**config.mk**
```make
export PLATFORM = ihp-sg13g2
export DESIGN_NAME = irrigation_zone_ctrl
export DESIGN_NICKNAME = d
export VERILOG_FILES = /design/src/rtl/irrigation_zone_ctrl.sv
export SDC_FILE = /design/constraint.sdc
export NUM_CORES = 1
export LEC_CHECK = 0
export ABC_AREA = 1
export CAP_MARGIN = 5
export CORE_MARGIN = 30
export CORE_UTILIZATION = 55
export CTS_CLUSTER_SIZE = 6
export DETAILED_ROUTE_END_ITERATION = 7
export DONT_BUFFER_PORTS = 1
export GPL_TIMING_DRIVEN = 0
export PLACE_DENSITY_LB_ADDON = 0.25
export SYNTH_ARGS = -nofsm -noshare
export SYNTH_HDL_FRONTEND = slang
export SYNTH_SLANG_ARGS = --single-unit
```
**constraint.sdc**
```tcl
create_clock -name clk -period 2.9 [get_ports clk]
set_clock_uncertainty 0.15 [all_clocks]
set_input_delay 0.58 -clock clk [delete_from_list [all_inputs] [get_ports clk]]
set_output_delay 0.58 -clock clk [all_outputs]
set_load 0.05 [all_outputs]
```
**src/rtl/irrigation_zone_ctrl.sv**
```systemverilog
// Round-robin multi-zone irrigation sequencer: one valve plus the shared pump at a time.
// Define IRR_SOAK_EN to add a SOAK_CYCLES dwell (valves closed) after each watering.
module irrigation_zone_ctrl #(
    parameter int unsigned ZONES       = 4,
    parameter int unsigned SENSE_W     = 8,
    parameter int unsigned TIME_W      = 8,
    parameter int unsigned SOAK_CYCLES = 16
) (
    input  logic                     clk,
    input  logic                     rst_n,
    input  logic                     enable_i,
    input  logic [ZONES*SENSE_W-1:0] m_sense_i,
    input  logic [SENSE_W-1:0]       l_sense_i,
    input  logic [SENSE_W-1:0]       l_thresh_i,
    input  logic [SENSE_W-1:0]       m_thresh_1_i,
    input  logic [SENSE_W-1:0]       m_thresh_2_i,
    input  logic [TIME_W-1:0]        water_time_i,
    output logic [ZONES-1:0]         valve_o,
    output logic                     pump_on_o,
    output logic [$clog2(ZONES)-1:0] active_zone_o,
    output logic [1:0]               state_o,
    output logic                     cycle_done_o
);

    localparam int unsigned ZW = $clog2(ZONES);

    localparam logic [1:0] StIdle  = 2'b00;
    localparam logic [1:0] StScan  = 2'b01;
    localparam logic [1:0] StWater = 2'b10;
    localparam logic [1:0] StSoak  = 2'b11;

    logic [1:0]         state_q, state_d;
    logic [TIME_W:0]    timer_q, timer_d;
    logic [ZW-1:0]      rr_q, rr_d;
    logic [ZW-1:0]      az_q, az_d;
    logic [ZONES-1:0]   valve_q, valve_d;
    logic               pump_q, pump_d;
    logic               done_q, done_d;

`ifdef IRR_SOAK_EN
    localparam int unsigned SW = $clog2(SOAK_CYCLES + 1);
    logic [SW-1:0]      soak_q, soak_d;
`endif

    logic [ZONES-1:0]   dry, vdry;
    logic [SENSE_W-1:0] m_z;
    logic               dark;
    logic               found;
    logic [ZW-1:0]      pick;
    logic [ZW:0]        idx;
    logic [TIME_W:0]    dur;

    assign dark = l_sense_i < l_thresh_i;

    always_comb begin
        dry  = '0;
        vdry = '0;
        m_z  = '0;
        for (int unsigned z = 0; z < ZONES; z++) begin
            m_z     = m_sense_i[z*SENSE_W +: SENSE_W];
            vdry[z] = m_z < m_thresh_2_i;
            dry[z]  = (m_z < m_thresh_1_i) | vdry[z];
        end
    end

    // First dry zone at or after the round-robin pointer, wrapping modulo ZONES.
    always_comb begin
        found = 1'b0;
        pick  = rr_q;
        idx   = '0;
        for (int unsigned i = 0; i < ZONES; i++) begin
            idx = {1'b0, rr_q} + (ZW+1)'(i);
            if (idx >= (ZW+1)'(ZONES)) idx = idx - (ZW+1)'(ZONES);
            if (!found && dry[idx[ZW-1:0]]) begin
                found = 1'b1;
                pick  = idx[ZW-1:0];
            end
        end
        dur = vdry[pick] ? {water_time_i, 1'b0} : {1'b0, water_time_i};
    end

    always_comb begin
        state_d = state_q;
        timer_d = timer_q;
        rr_d    = rr_q;
        az_d    = az_q;
        valve_d = valve_q;
        pump_d  = pump_q;
        done_d  = 1'b0;
`ifdef IRR_SOAK_EN
        soak_d  = soak_q;
`endif
        case (state_q)
            StIdle: begin
                if (enable_i && dark) state_d = StScan;
            end
            StScan: begin
                if (enable_i && dark && found && (dur != '0)) begin
                    state_d       = StWater;
                    az_d          = pick;
                    timer_d       = dur;
                    valve_d       = '0;
                    valve_d[pick] = 1'b1;
                    pump_d        = 1'b1;
                end else begin
                    state_d = StIdle;
                end
            end
            StWater: begin
                if (!enable_i) begin
                    state_d = StIdle;
                    timer_d = '0;
                    valve_d = '0;
                    pump_d  = 1'b0;
                end else begin
                    timer_d = timer_q - 1'b1;
                    if (timer_q == (TIME_W+1)'(1)) begin
                        valve_d = '0;
                        pump_d  = 1'b0;
                        done_d  = 1'b1;
                        rr_d    = (az_q == ZW'(ZONES - 1)) ? '0 : az_q + 1'b1;
`ifdef IRR_SOAK_EN
                        state_d = StSoak;
                        soak_d  = SW'(SOAK_CYCLES - 1);
`else
                        state_d = StScan;
`endif
                    end
                end
            end
            StSoak: begin
`ifdef IRR_SOAK_EN
                if (!enable_i) state_d = StIdle;
                else if (soak_q == '0) state_d = StScan;
                else soak_d = soak_q - 1'b1;
`else
                state_d = StIdle;
`endif
            end
            default: state_d = StIdle;
        endcase
    end

    always_ff @(posedge clk or negedge rst_n) begin
        if (!rst_n) begin
            state_q <= StIdle;
            timer_q <= '0;
            rr_q    <= '0;
            az_q    <= '0;
            valve_q <= '0;
            pump_q  <= 1'b0;
            done_q  <= 1'b0;
`ifdef IRR_SOAK_EN
            soak_q  <= '0;
`endif
        end else begin
            state_q <= state_d;
            timer_q <= timer_d;
            rr_q    <= rr_d;
            az_q    <= az_d;
            valve_q <= valve_d;
            pump_q  <= pump_d;
            done_q  <= done_d;
`ifdef IRR_SOAK_EN
            soak_q  <= soak_d;
`endif
        end
    end

    assign valve_o       = valve_q;
    assign pump_on_o     = pump_q;
    assign active_zone_o = az_q;
    assign state_o       = state_q;
    assign cycle_done_o  = done_q;

endmodule

```
==> impl_metrics.yaml, run 1 <==
run_status:
  status: "finished with violations"
  violations: "setup timing"
clock_network:
  h-tree-depth: 2
  cts_tree: "built"
  clkSlewWorstSetupHoldPaths_ns: 0.06
  cts_buffers: 5
  ctsLongestPathBuffers: 2
  clock_sinks: 21
  cts_root_buf: "buf_4"
  worstSkewPairLatency_ns: 0.20
  ctsHoldBuffers: 0
critical_path:
  cp_top_family: "simple AND/OR/NAND/NOR gates"
  cp_common_cell: "nand2_2"
  critPathCaptureType: "register"
  r2r-start: "rr_q[0]"
  crit_type: "in2reg"
  critPathMaxStageDelay_ns: 0.18
  path_buf_inv: 6
  startpoint: "m_thresh_1_i[1]"
  arrival_ns: 3.12
  regToRegSetupSlack_ns: 0.01
  startpoint_type: "primary input"
  critPathSlowestCell: "xnor2_1"
  cp_max_fo: 8
  required_ns: 2.84
run:
  maxCapViolCount: 0
drt:
  drtIter0Drc: 334
  drtPass1Iterations: 4
  drt_wl_total_mm: 14.2
  drt-wirelength-per-cell_microns: 24.5
  dr_wl_metal4_mm: 1.06
  dr_wl_metal3_mm: 5.27
  num_vias: 3543
  ant_nets: 0
  drt-metal2-wl_mm: 7.83
  viasPerCell: 6.13
  drc_errors: 0
finish:
  drive_gt1_frac: 0.235
  multiInputGateArea_sq_um: 3370
  layout.nets: 652
  final_core_util: 0.719
  design_area_sq_um: 6040
  areaGrowthSynthToFinish_pct: 26.6
  nFillCells: 432
  register_area_sq_um: 1030
  n_antenna_cell: 0
  fin_cells: 578
yosys:
  netlist.area_leader.share: 0.216
  syn_inst: 463
  syn_area_sq_um: 4770
  synth_area_leader_cell: "dfrbpq_1"
  ys_seq_area_frac: 0.216
  synthDistinctLibCells: 24
  synth_nets: 538
  yosysMostFrequentCell: "nand2_1"
  yosysWarnings: 1
  synth_top_flop_cell: "dfrbpq_1"
  synth_area_per_cell_sq_um: 10.3
  synth_common_cells: "129 x nand2_1, 77 x inv_1, 43 x a22oi_1, 37 x nand2_2, 34 x o21ai_1"
  synth_seq_cells: 21
  synth_area_leaders: "dfrbpq_1 22%, nand2_1 20%, a22oi_1 9.8%"
pwr:
  p_clk_frac: 0.097
  comb_power_share: 0.425
  pwr-share-seq: 0.479
  swShare: 0.382
  max-vdd-ir-drop_mv: 2.38
  switchingPower_mw: 0.555
  p_per_area_nw_per_um2: 241
  p_leak_nw: 186
  internal-power_mw: 0.899
place:
  io_buffers: 0
  numPlacedInstances: 468
  gp_congestion: 0.521
  dp.final_hpwl_mm: 9.74
  dpl_cell_area_sq_um: 4820
grt:
  gr-usage-all-layers: 0.0792
  grt_pass1_wl_mm: 21.6
  overflow: 0
  grt_pass1_vias: 3321
  antenna_found_initial: 0
  grt_max_degree: 22
worst_hold_path:
  hold_path_class: "reg2reg"
  hp-start: "timer_q[5]"
floorplanning:
  core_sq_um: 8400
  taps: 0
  die_width_microns: 153
  dieArea_sq_um: 23500
  initial_core_util: 0.568
  rows: 24
  ios: 85
  die_height_microns: 153
timing:
  finalHoldViolCount: 0
  fin_crit_ns: 3.18
  holdWs_ns: 0.177
  rsz0062_at_grt: "true"
  max_freq_mhz: 314
  fin_setup_tns_ns: -3.84
  fin_ws_ns: -0.281
  drv_slew: 0
  slew_headroom: 0.869
  period_share: 1.10
  drv_fanout: 0
  tightestPinTransition_ns: 0.327
  final-setup-viol-count: 17
-- state kept, by name, indices dropped and copies added, names as in the netlist --
register and cells:
timer_q 9, valve_o 4, active_zone_o 2, rr_q 2
state_o 2, cycle_done_o 1, pump_on_o 1
-- logic make-up (layout without fill, tap and decap cells) --
family | count (synthesis) | count (layout) | synth area share
xor+xnor | 8 | 8 | 0.0243
simple gates | 254 | 254 | 0.444
buf+inv | 90 | 205 | 0.126
flops | 21 | 21 | 0.216
compound gates | 90 | 90 | 0.189
-- tightest hold or removal path, cell delays in order (launching register included) --
cell      delay (ns)
dfrbpq_1        0.18
inv_1           0.05
o21ai_1         0.06
-- area by class of cell --
type / instances / area share
buffer: 9 / 0.0315
multi-input combinational: 352 / 0.557
clock inverter: 3 / 0.00270
timing repair buffer: 107 / 0.150
inverter: 81 / 0.0760
sequential: 21 / 0.170
clock buffer: 5 / 0.0120
-- per-stage QoR --
stage,power (mW),worst slack (ns)
after global placement,1.09,-0.324
after CTS,1.38,-0.0430
after detailed placement,1.10,-0.557
after global routing,1.53,-0.436
final,1.45,-0.281
after floorplan,1.01,0.00182
-- power by group through the flow --
stage	combinational (mW)	sequential [mW]	clock [mW]
2_1_floorplan	0.337	0.672	0
4_1_cts	0.542	0.697	0.136
3_5_place_dp	0.402	0.701	0
6_report	0.617	0.696	0.140
5_1_grt	0.672	0.708	0.151
3_3_place_gp	0.387	0.700	0
-- worst paths after layout --
kind                         endpoint  cells after the start
min in group asynchronous     rr_q[1]                      0
hold reg to reg            timer_q[5]                      2
hold / removal             timer_q[5]                      2
setup / recovery           timer_q[8]                     35
max in group asynchronous  valve_o[2]                      0
setup reg to reg           timer_q[8]                     27
-- cell usage in the layout, fill, tap and decap left out, types with 6 or more instances in the layout --
cell type / Yosys / routed
nand2_1: 129 / 84
a22oi_1: 43 / 43
inv_1: 77 / 78
buf_8: 5 / 6
a21oi_1: 11 / 9
nand2_2: 37 / 82
o21ai_1: 34 / 34
dfrbpq_1: 21 / 21
buf_1: 4 / 102
nor2_2: 13 / 21
nor2_1: 29 / 21
nand3_1: 26 / 26
-- what timing repair did --
item	in CTS	in global routing
setup endpoints to repair	14	17
gates resized for setup	51	22
setup buffers	97	14
gates cloned	0	0
pin swaps	47	30
-- routing by layer --
metal	GRT usage	vias up	part of all wire
Metal1	-	1729	-
Metal2	0.217	1600	0.55
Metal3	0.106	214	0.37
Metal4	0.00651	0	0.075
Metal5	0	-	0
No activity file was read; power rests on OpenSTA's default activity.
==> inputs of run 2 (changes only) <==
CORE_ASPECT_RATIO = 1.5   (was not set)
REMOVE_ABC_BUFFERS = 1   (was not set)
==> impl_metrics.yaml, run 2 (synthesis results as in run 1) <==
run_status:
  status: "finished with violations"
  violations: "setup timing"
clock_network:
  clkSlewWorstSetupHoldPaths_ns: 0.04
  h-tree-depth: 2
  cts_tree: "built"
  cts_root_buf: "buf_4"
  ctsHoldBuffers: 0
  ctsLongestPathBuffers: 2
  clock_sinks: 21
  cts_buffers: 5
  worstSkewPairLatency_ns: 0.19
grt:
  overflow: 0
  use_metal2: 0.187
  gr-usage-all-layers: 0.0734
  grt_pass1_vias: 3068
  grt_pass1_wl_mm: 19.8
  busiest_layer: "Metal2"
  grt_max_degree: 22
  antenna_found_initial: 0
  metal3_usage: 0.106
  use_metal4: 0.00909
floorplanning:
  initial_core_util: 0.559
  die_height_microns: 174
  dieArea_sq_um: 23700
  ios: 85
  core_sq_um: 8550
  rows: 30
  taps: 0
  die_width_microns: 136
critical_path:
  critPathCaptureType: "register"
  critPathMaxStageDelay_ns: 0.18
  startpoint_type: "primary input"
  crit_type: "in2reg"
  cp_max_fo: 5
  cp_common_cell: "nand2_2"
  arrival_ns: 3.07
  required_ns: 2.82
  critPathSlowestCell: "nor3_1"
finish:
  largest_reg_flops: 9
  final_core_util: 0.692
  layout.nets: 626
  fin_cells: 552
  drive_gt1_frac: 0.299
  n_antenna_cell: 0
  areaGrowthSynthToFinish_pct: 23.9
  top_register: "timer_q"
  layout_commonest_cell: "nand2_2"
  layout_common_cells: "103 x nand2_2, 77 x buf_1, 74 x inv_1, 63 x nand2_1, 43 x a22oi_1"
drt:
  drt-wirelength-per-cell_microns: 24.3
  viasPerCell: 5.93
  drtIter0Drc: 271
  num_vias: 3271
  drtPass1Iterations: 5
  drt_wl_total_mm: 13.4
  ant_nets: 0
  drc_errors: 0
timing:
  fin_crit_ns: 3.16
  period_share: 1.09
  rsz0062_at_grt: "true"
  drv_slew: 0
  finalHoldViolCount: 0
  fin_setup_tns_ns: -3.49
  max_freq_mhz: 317
  fin_ws_ns: -0.257
  holdWs_ns: 0.185
  drv_fanout: 0
  slew_headroom: 0.886
  tightestPinTransition_ns: 0.286
  final-setup-viol-count: 17
place:
  numPlacedInstances: 461
  gp_congestion: 0.565
  dp_slack_ns: -0.755
  io_buffers: 0
  dp.final_hpwl_mm: 9.78
pwr:
  p_per_area_nw_per_um2: 236
  max-vdd-ir-drop_mv: 2.26
  p_leak_nw: 198
run:
  maxCapViolCount: 0
worst_hold_path:
  hold_path_class: "reg2reg"
==> run 2: area by class of cell <==
cell class | instances | area [sq um]
inverters | 81 | 504
clock inverters | 3 | 16.3
repair buffers | 90 | 827
clock buffers | 5 | 72.6
fillers | 462 | 2630
multi-input cells | 352 | 3470
flip-flops and latches | 21 | 1030
==> run 2: final timing paths <==
check	startpoint	to	slack (ns)	cells past startpoint
hold reg to reg	timer_q[5]	timer_q[5]	0.18	2
hold / removal	timer_q[5]	timer_q[5]	0.18	2
setup reg to reg	rr_q[0]	timer_q[7]	0.03	27
setup / recovery	m_sense_i[17]	timer_q[7]	-0.26	35
min in group asynchronous	rst_n	valve_o[0]	0.33	0
max in group asynchronous	rst_n	timer_q[0]	2.24	0
==> run 2: metal layers <==
metal   routed length, microns  vias to the layer above
Metal3                    5320                      165
Metal2                    7120                     1426
Metal1                       -                     1678
Metal4                     982                        2
Metal5                       2                        -
==> run 2: repair_timing <==
action                                  CTS  global route
endpoints found under the setup margin   14            17
setup buffers                            68            23
pin swaps                                41            48
gates resized for setup                  46            71
==> run 2: where the power goes <==
group / internal [mW] / switching [mW] / total [mW]
sequential: 0.546 / 0.144 / 0.690
combinational: 0.256 / 0.315 / 0.571
clock: 0.0666 / 0.0669 / 0.134
==> run 2: through the flow <==
step | total power [mW] | cell area, sq um
2_1_floorplan | 0.991 | 4630
3_3_place_gp | 1.06 | 4630
3_5_place_dp | 1.08 | 4680
4_1_cts | 1.32 | 5510
5_1_grt | 1.48 | 5910
6_report | 1.40 | 5910
==> run 2: worst max-delay path, delay by kind of cell <==
kind            cells  cell delay [ns]
compound gates      2             0.12
buf+inv             8             0.62
simple gates       25             1.73
==> inputs of run 3 (changes only) <==
RECOVER_POWER = 100   (was not set)
==> impl_metrics.yaml, run 3 (synthesis results as in run 1) <==
clock_network:
  cts_tree: "built"
  clkSlewWorstSetupHoldPaths_ns: 0.04
  worstSkewPairLatency_ns: 0.19
  h-tree-depth: 2
  cts_buffers: 5
  cts_root_buf: "buf_4"
  ctsLongestPathBuffers: 2
  ctsHoldBuffers: 0
  clock_sinks: 21
drt:
  drtPass1Iterations: 5
  drt-wirelength-per-cell_microns: 24.3
  drc_errors: 0
  dr_wl_metal3_mm: 5.32
  dr_wl_metal4_microns: 944
  num_vias: 3271
  viasPerCell: 5.93
  drt-metal2-wl_mm: 7.15
  ant_nets: 0
  drtIter0Drc: 276
  drt_wl_total_mm: 13.4
pwr:
  max-vdd-ir-drop_mv: 2.26
  total_power_mw: 1.39
  p_leak_nw: 197
  p_per_area_nw_per_um2: 236
timing:
  rsz0062_at_grt: "true"
  period_share: 1.09
  max_freq_mhz: 316
  finalHoldViolCount: 0
  final-setup-viol-count: 17
  drv_slew: 0
  fin_setup_tns_ns: -3.64
  fin_ws_ns: -0.265
  tightestPinTransition_ns: 0.286
  fin_crit_ns: 3.16
  slew_headroom: 0.886
  drv_fanout: 0
grt:
  overflow: 0
  gr-usage-all-layers: 0.0734
  grt_pass1_wl_mm: 19.8
  antenna_found_initial: 0
  grt_max_degree: 22
  grt_pass1_vias: 3068
worst_hold_path:
  hold_path_class: "reg2reg"
floorplanning:
  die_height_microns: 174
  core_sq_um: 8550
  initial_core_util: 0.559
  ios: 85
  dieArea_sq_um: 23700
  die_width_microns: 136
  rows: 30
  taps: 0
place:
  io_buffers: 0
  dp.final_hpwl_mm: 9.78
  dpl_cell_area_sq_um: 4680
  gp_congestion: 0.565
  numPlacedInstances: 461
finish:
  n_antenna_cell: 0
  layout_common_cells: "102 x nand2_2, 77 x buf_1, 74 x inv_1, 64 x nand2_1, 43 x a22oi_1"
  largest_reg_flops: 9
  top_register: "timer_q"
  layout.nets: 626
  register_area_sq_um: 1030
  areaGrowthSynthToFinish_pct: 23.8
  layout_commonest_cell: "nand2_2"
  drive_gt1_frac: 0.297
  nFillCells: 463
  fin_cells: 552
  design_area_sq_um: 5910
  multiInputGateArea_sq_um: 3460
critical_path:
  required_ns: 2.83
  critPathCaptureType: "register"
  startpoint_type: "primary input"
  critPathMaxStageDelay_ns: 0.18
  crit_type: "in2reg"
  arrival_ns: 3.09
  critPathSlowestCell: "nor3_1"
  cp_max_fo: 5
  cp_common_cell: "nand2_2"
run_status:
  status: "finished with violations"
  violations: "setup timing"
run:
  maxCapViolCount: 0
[run 3: what timing repair did]
item / in CTS / in global routing
setup buffers: 68 / 23
setup endpoints to repair: 14 / 17
pin swaps: 41 / 48
endpoints found under the hold margin: 0 / 0
resized for setup: 46 / 71
[run 3: critical path, delay by kind of cell]
kind                   cells  cell delay [ns]
AO/OA/AOI/OAI              1             0.08
buffers and inverters      7             0.53
AND/OR/NAND/NOR           27             1.87
[run 3: routing by layer]
| metal | global-route usage | up-vias | share of wire |
|---|---|---|---|
| Metal3 | 0.106 | 158 | 0.40 |
| Metal4 | 0.00909 | 2 | 0.070 |
| Metal1 | - | 1678 | - |
| Metal2 | 0.187 | 1433 | 0.53 |
| Metal5 | 0 | - | 0.00015 |
[run 3: final cells by class]
class,count,share of cell area
Clock inverter,3,0.00276
Timing Repair Buffer,90,0.140
Multi-Input combinational cell,352,0.586
Sequential cell,21,0.174
Clock buffer,5,0.0123
Inverter,81,0.0853
[run 3: worst paths after layout]
path | start | to | slack (ns) | depth (start not counted)
min | timer_q[5] | timer_q[5] | 0.18 | 2
max in group asynchronous | rst_n | timer_q[0] | 2.24 | 0
min reg2reg | timer_q[5] | timer_q[5] | 0.18 | 2
min in group asynchronous | rst_n | valve_o[0] | 0.33 | 0
max reg2reg | rr_q[0] | valve_o[0] | 0.03 | 27
max | m_sense_i[17] | valve_o[0] | -0.26 | 35
[run 3: power by group]
group          total [mW]  switching (mW)  internal, mW
Combinational       0.571           0.315         0.256
Sequential          0.690           0.144         0.546
Clock               0.134          0.0668        0.0666
[run 3: metrics by stage]
step	setup slack [ns]	utilization	hold WS, ns
2_1_floorplan	-0.0325	-	0.140
3_3_place_gp	-0.478	0.541	0.163
3_5_place_dp	-0.755	0.547	0.166
4_1_cts	-0.0733	0.645	0.183
5_1_grt	-0.417	0.692	0.198
6_report	-0.265	0.692	0.185
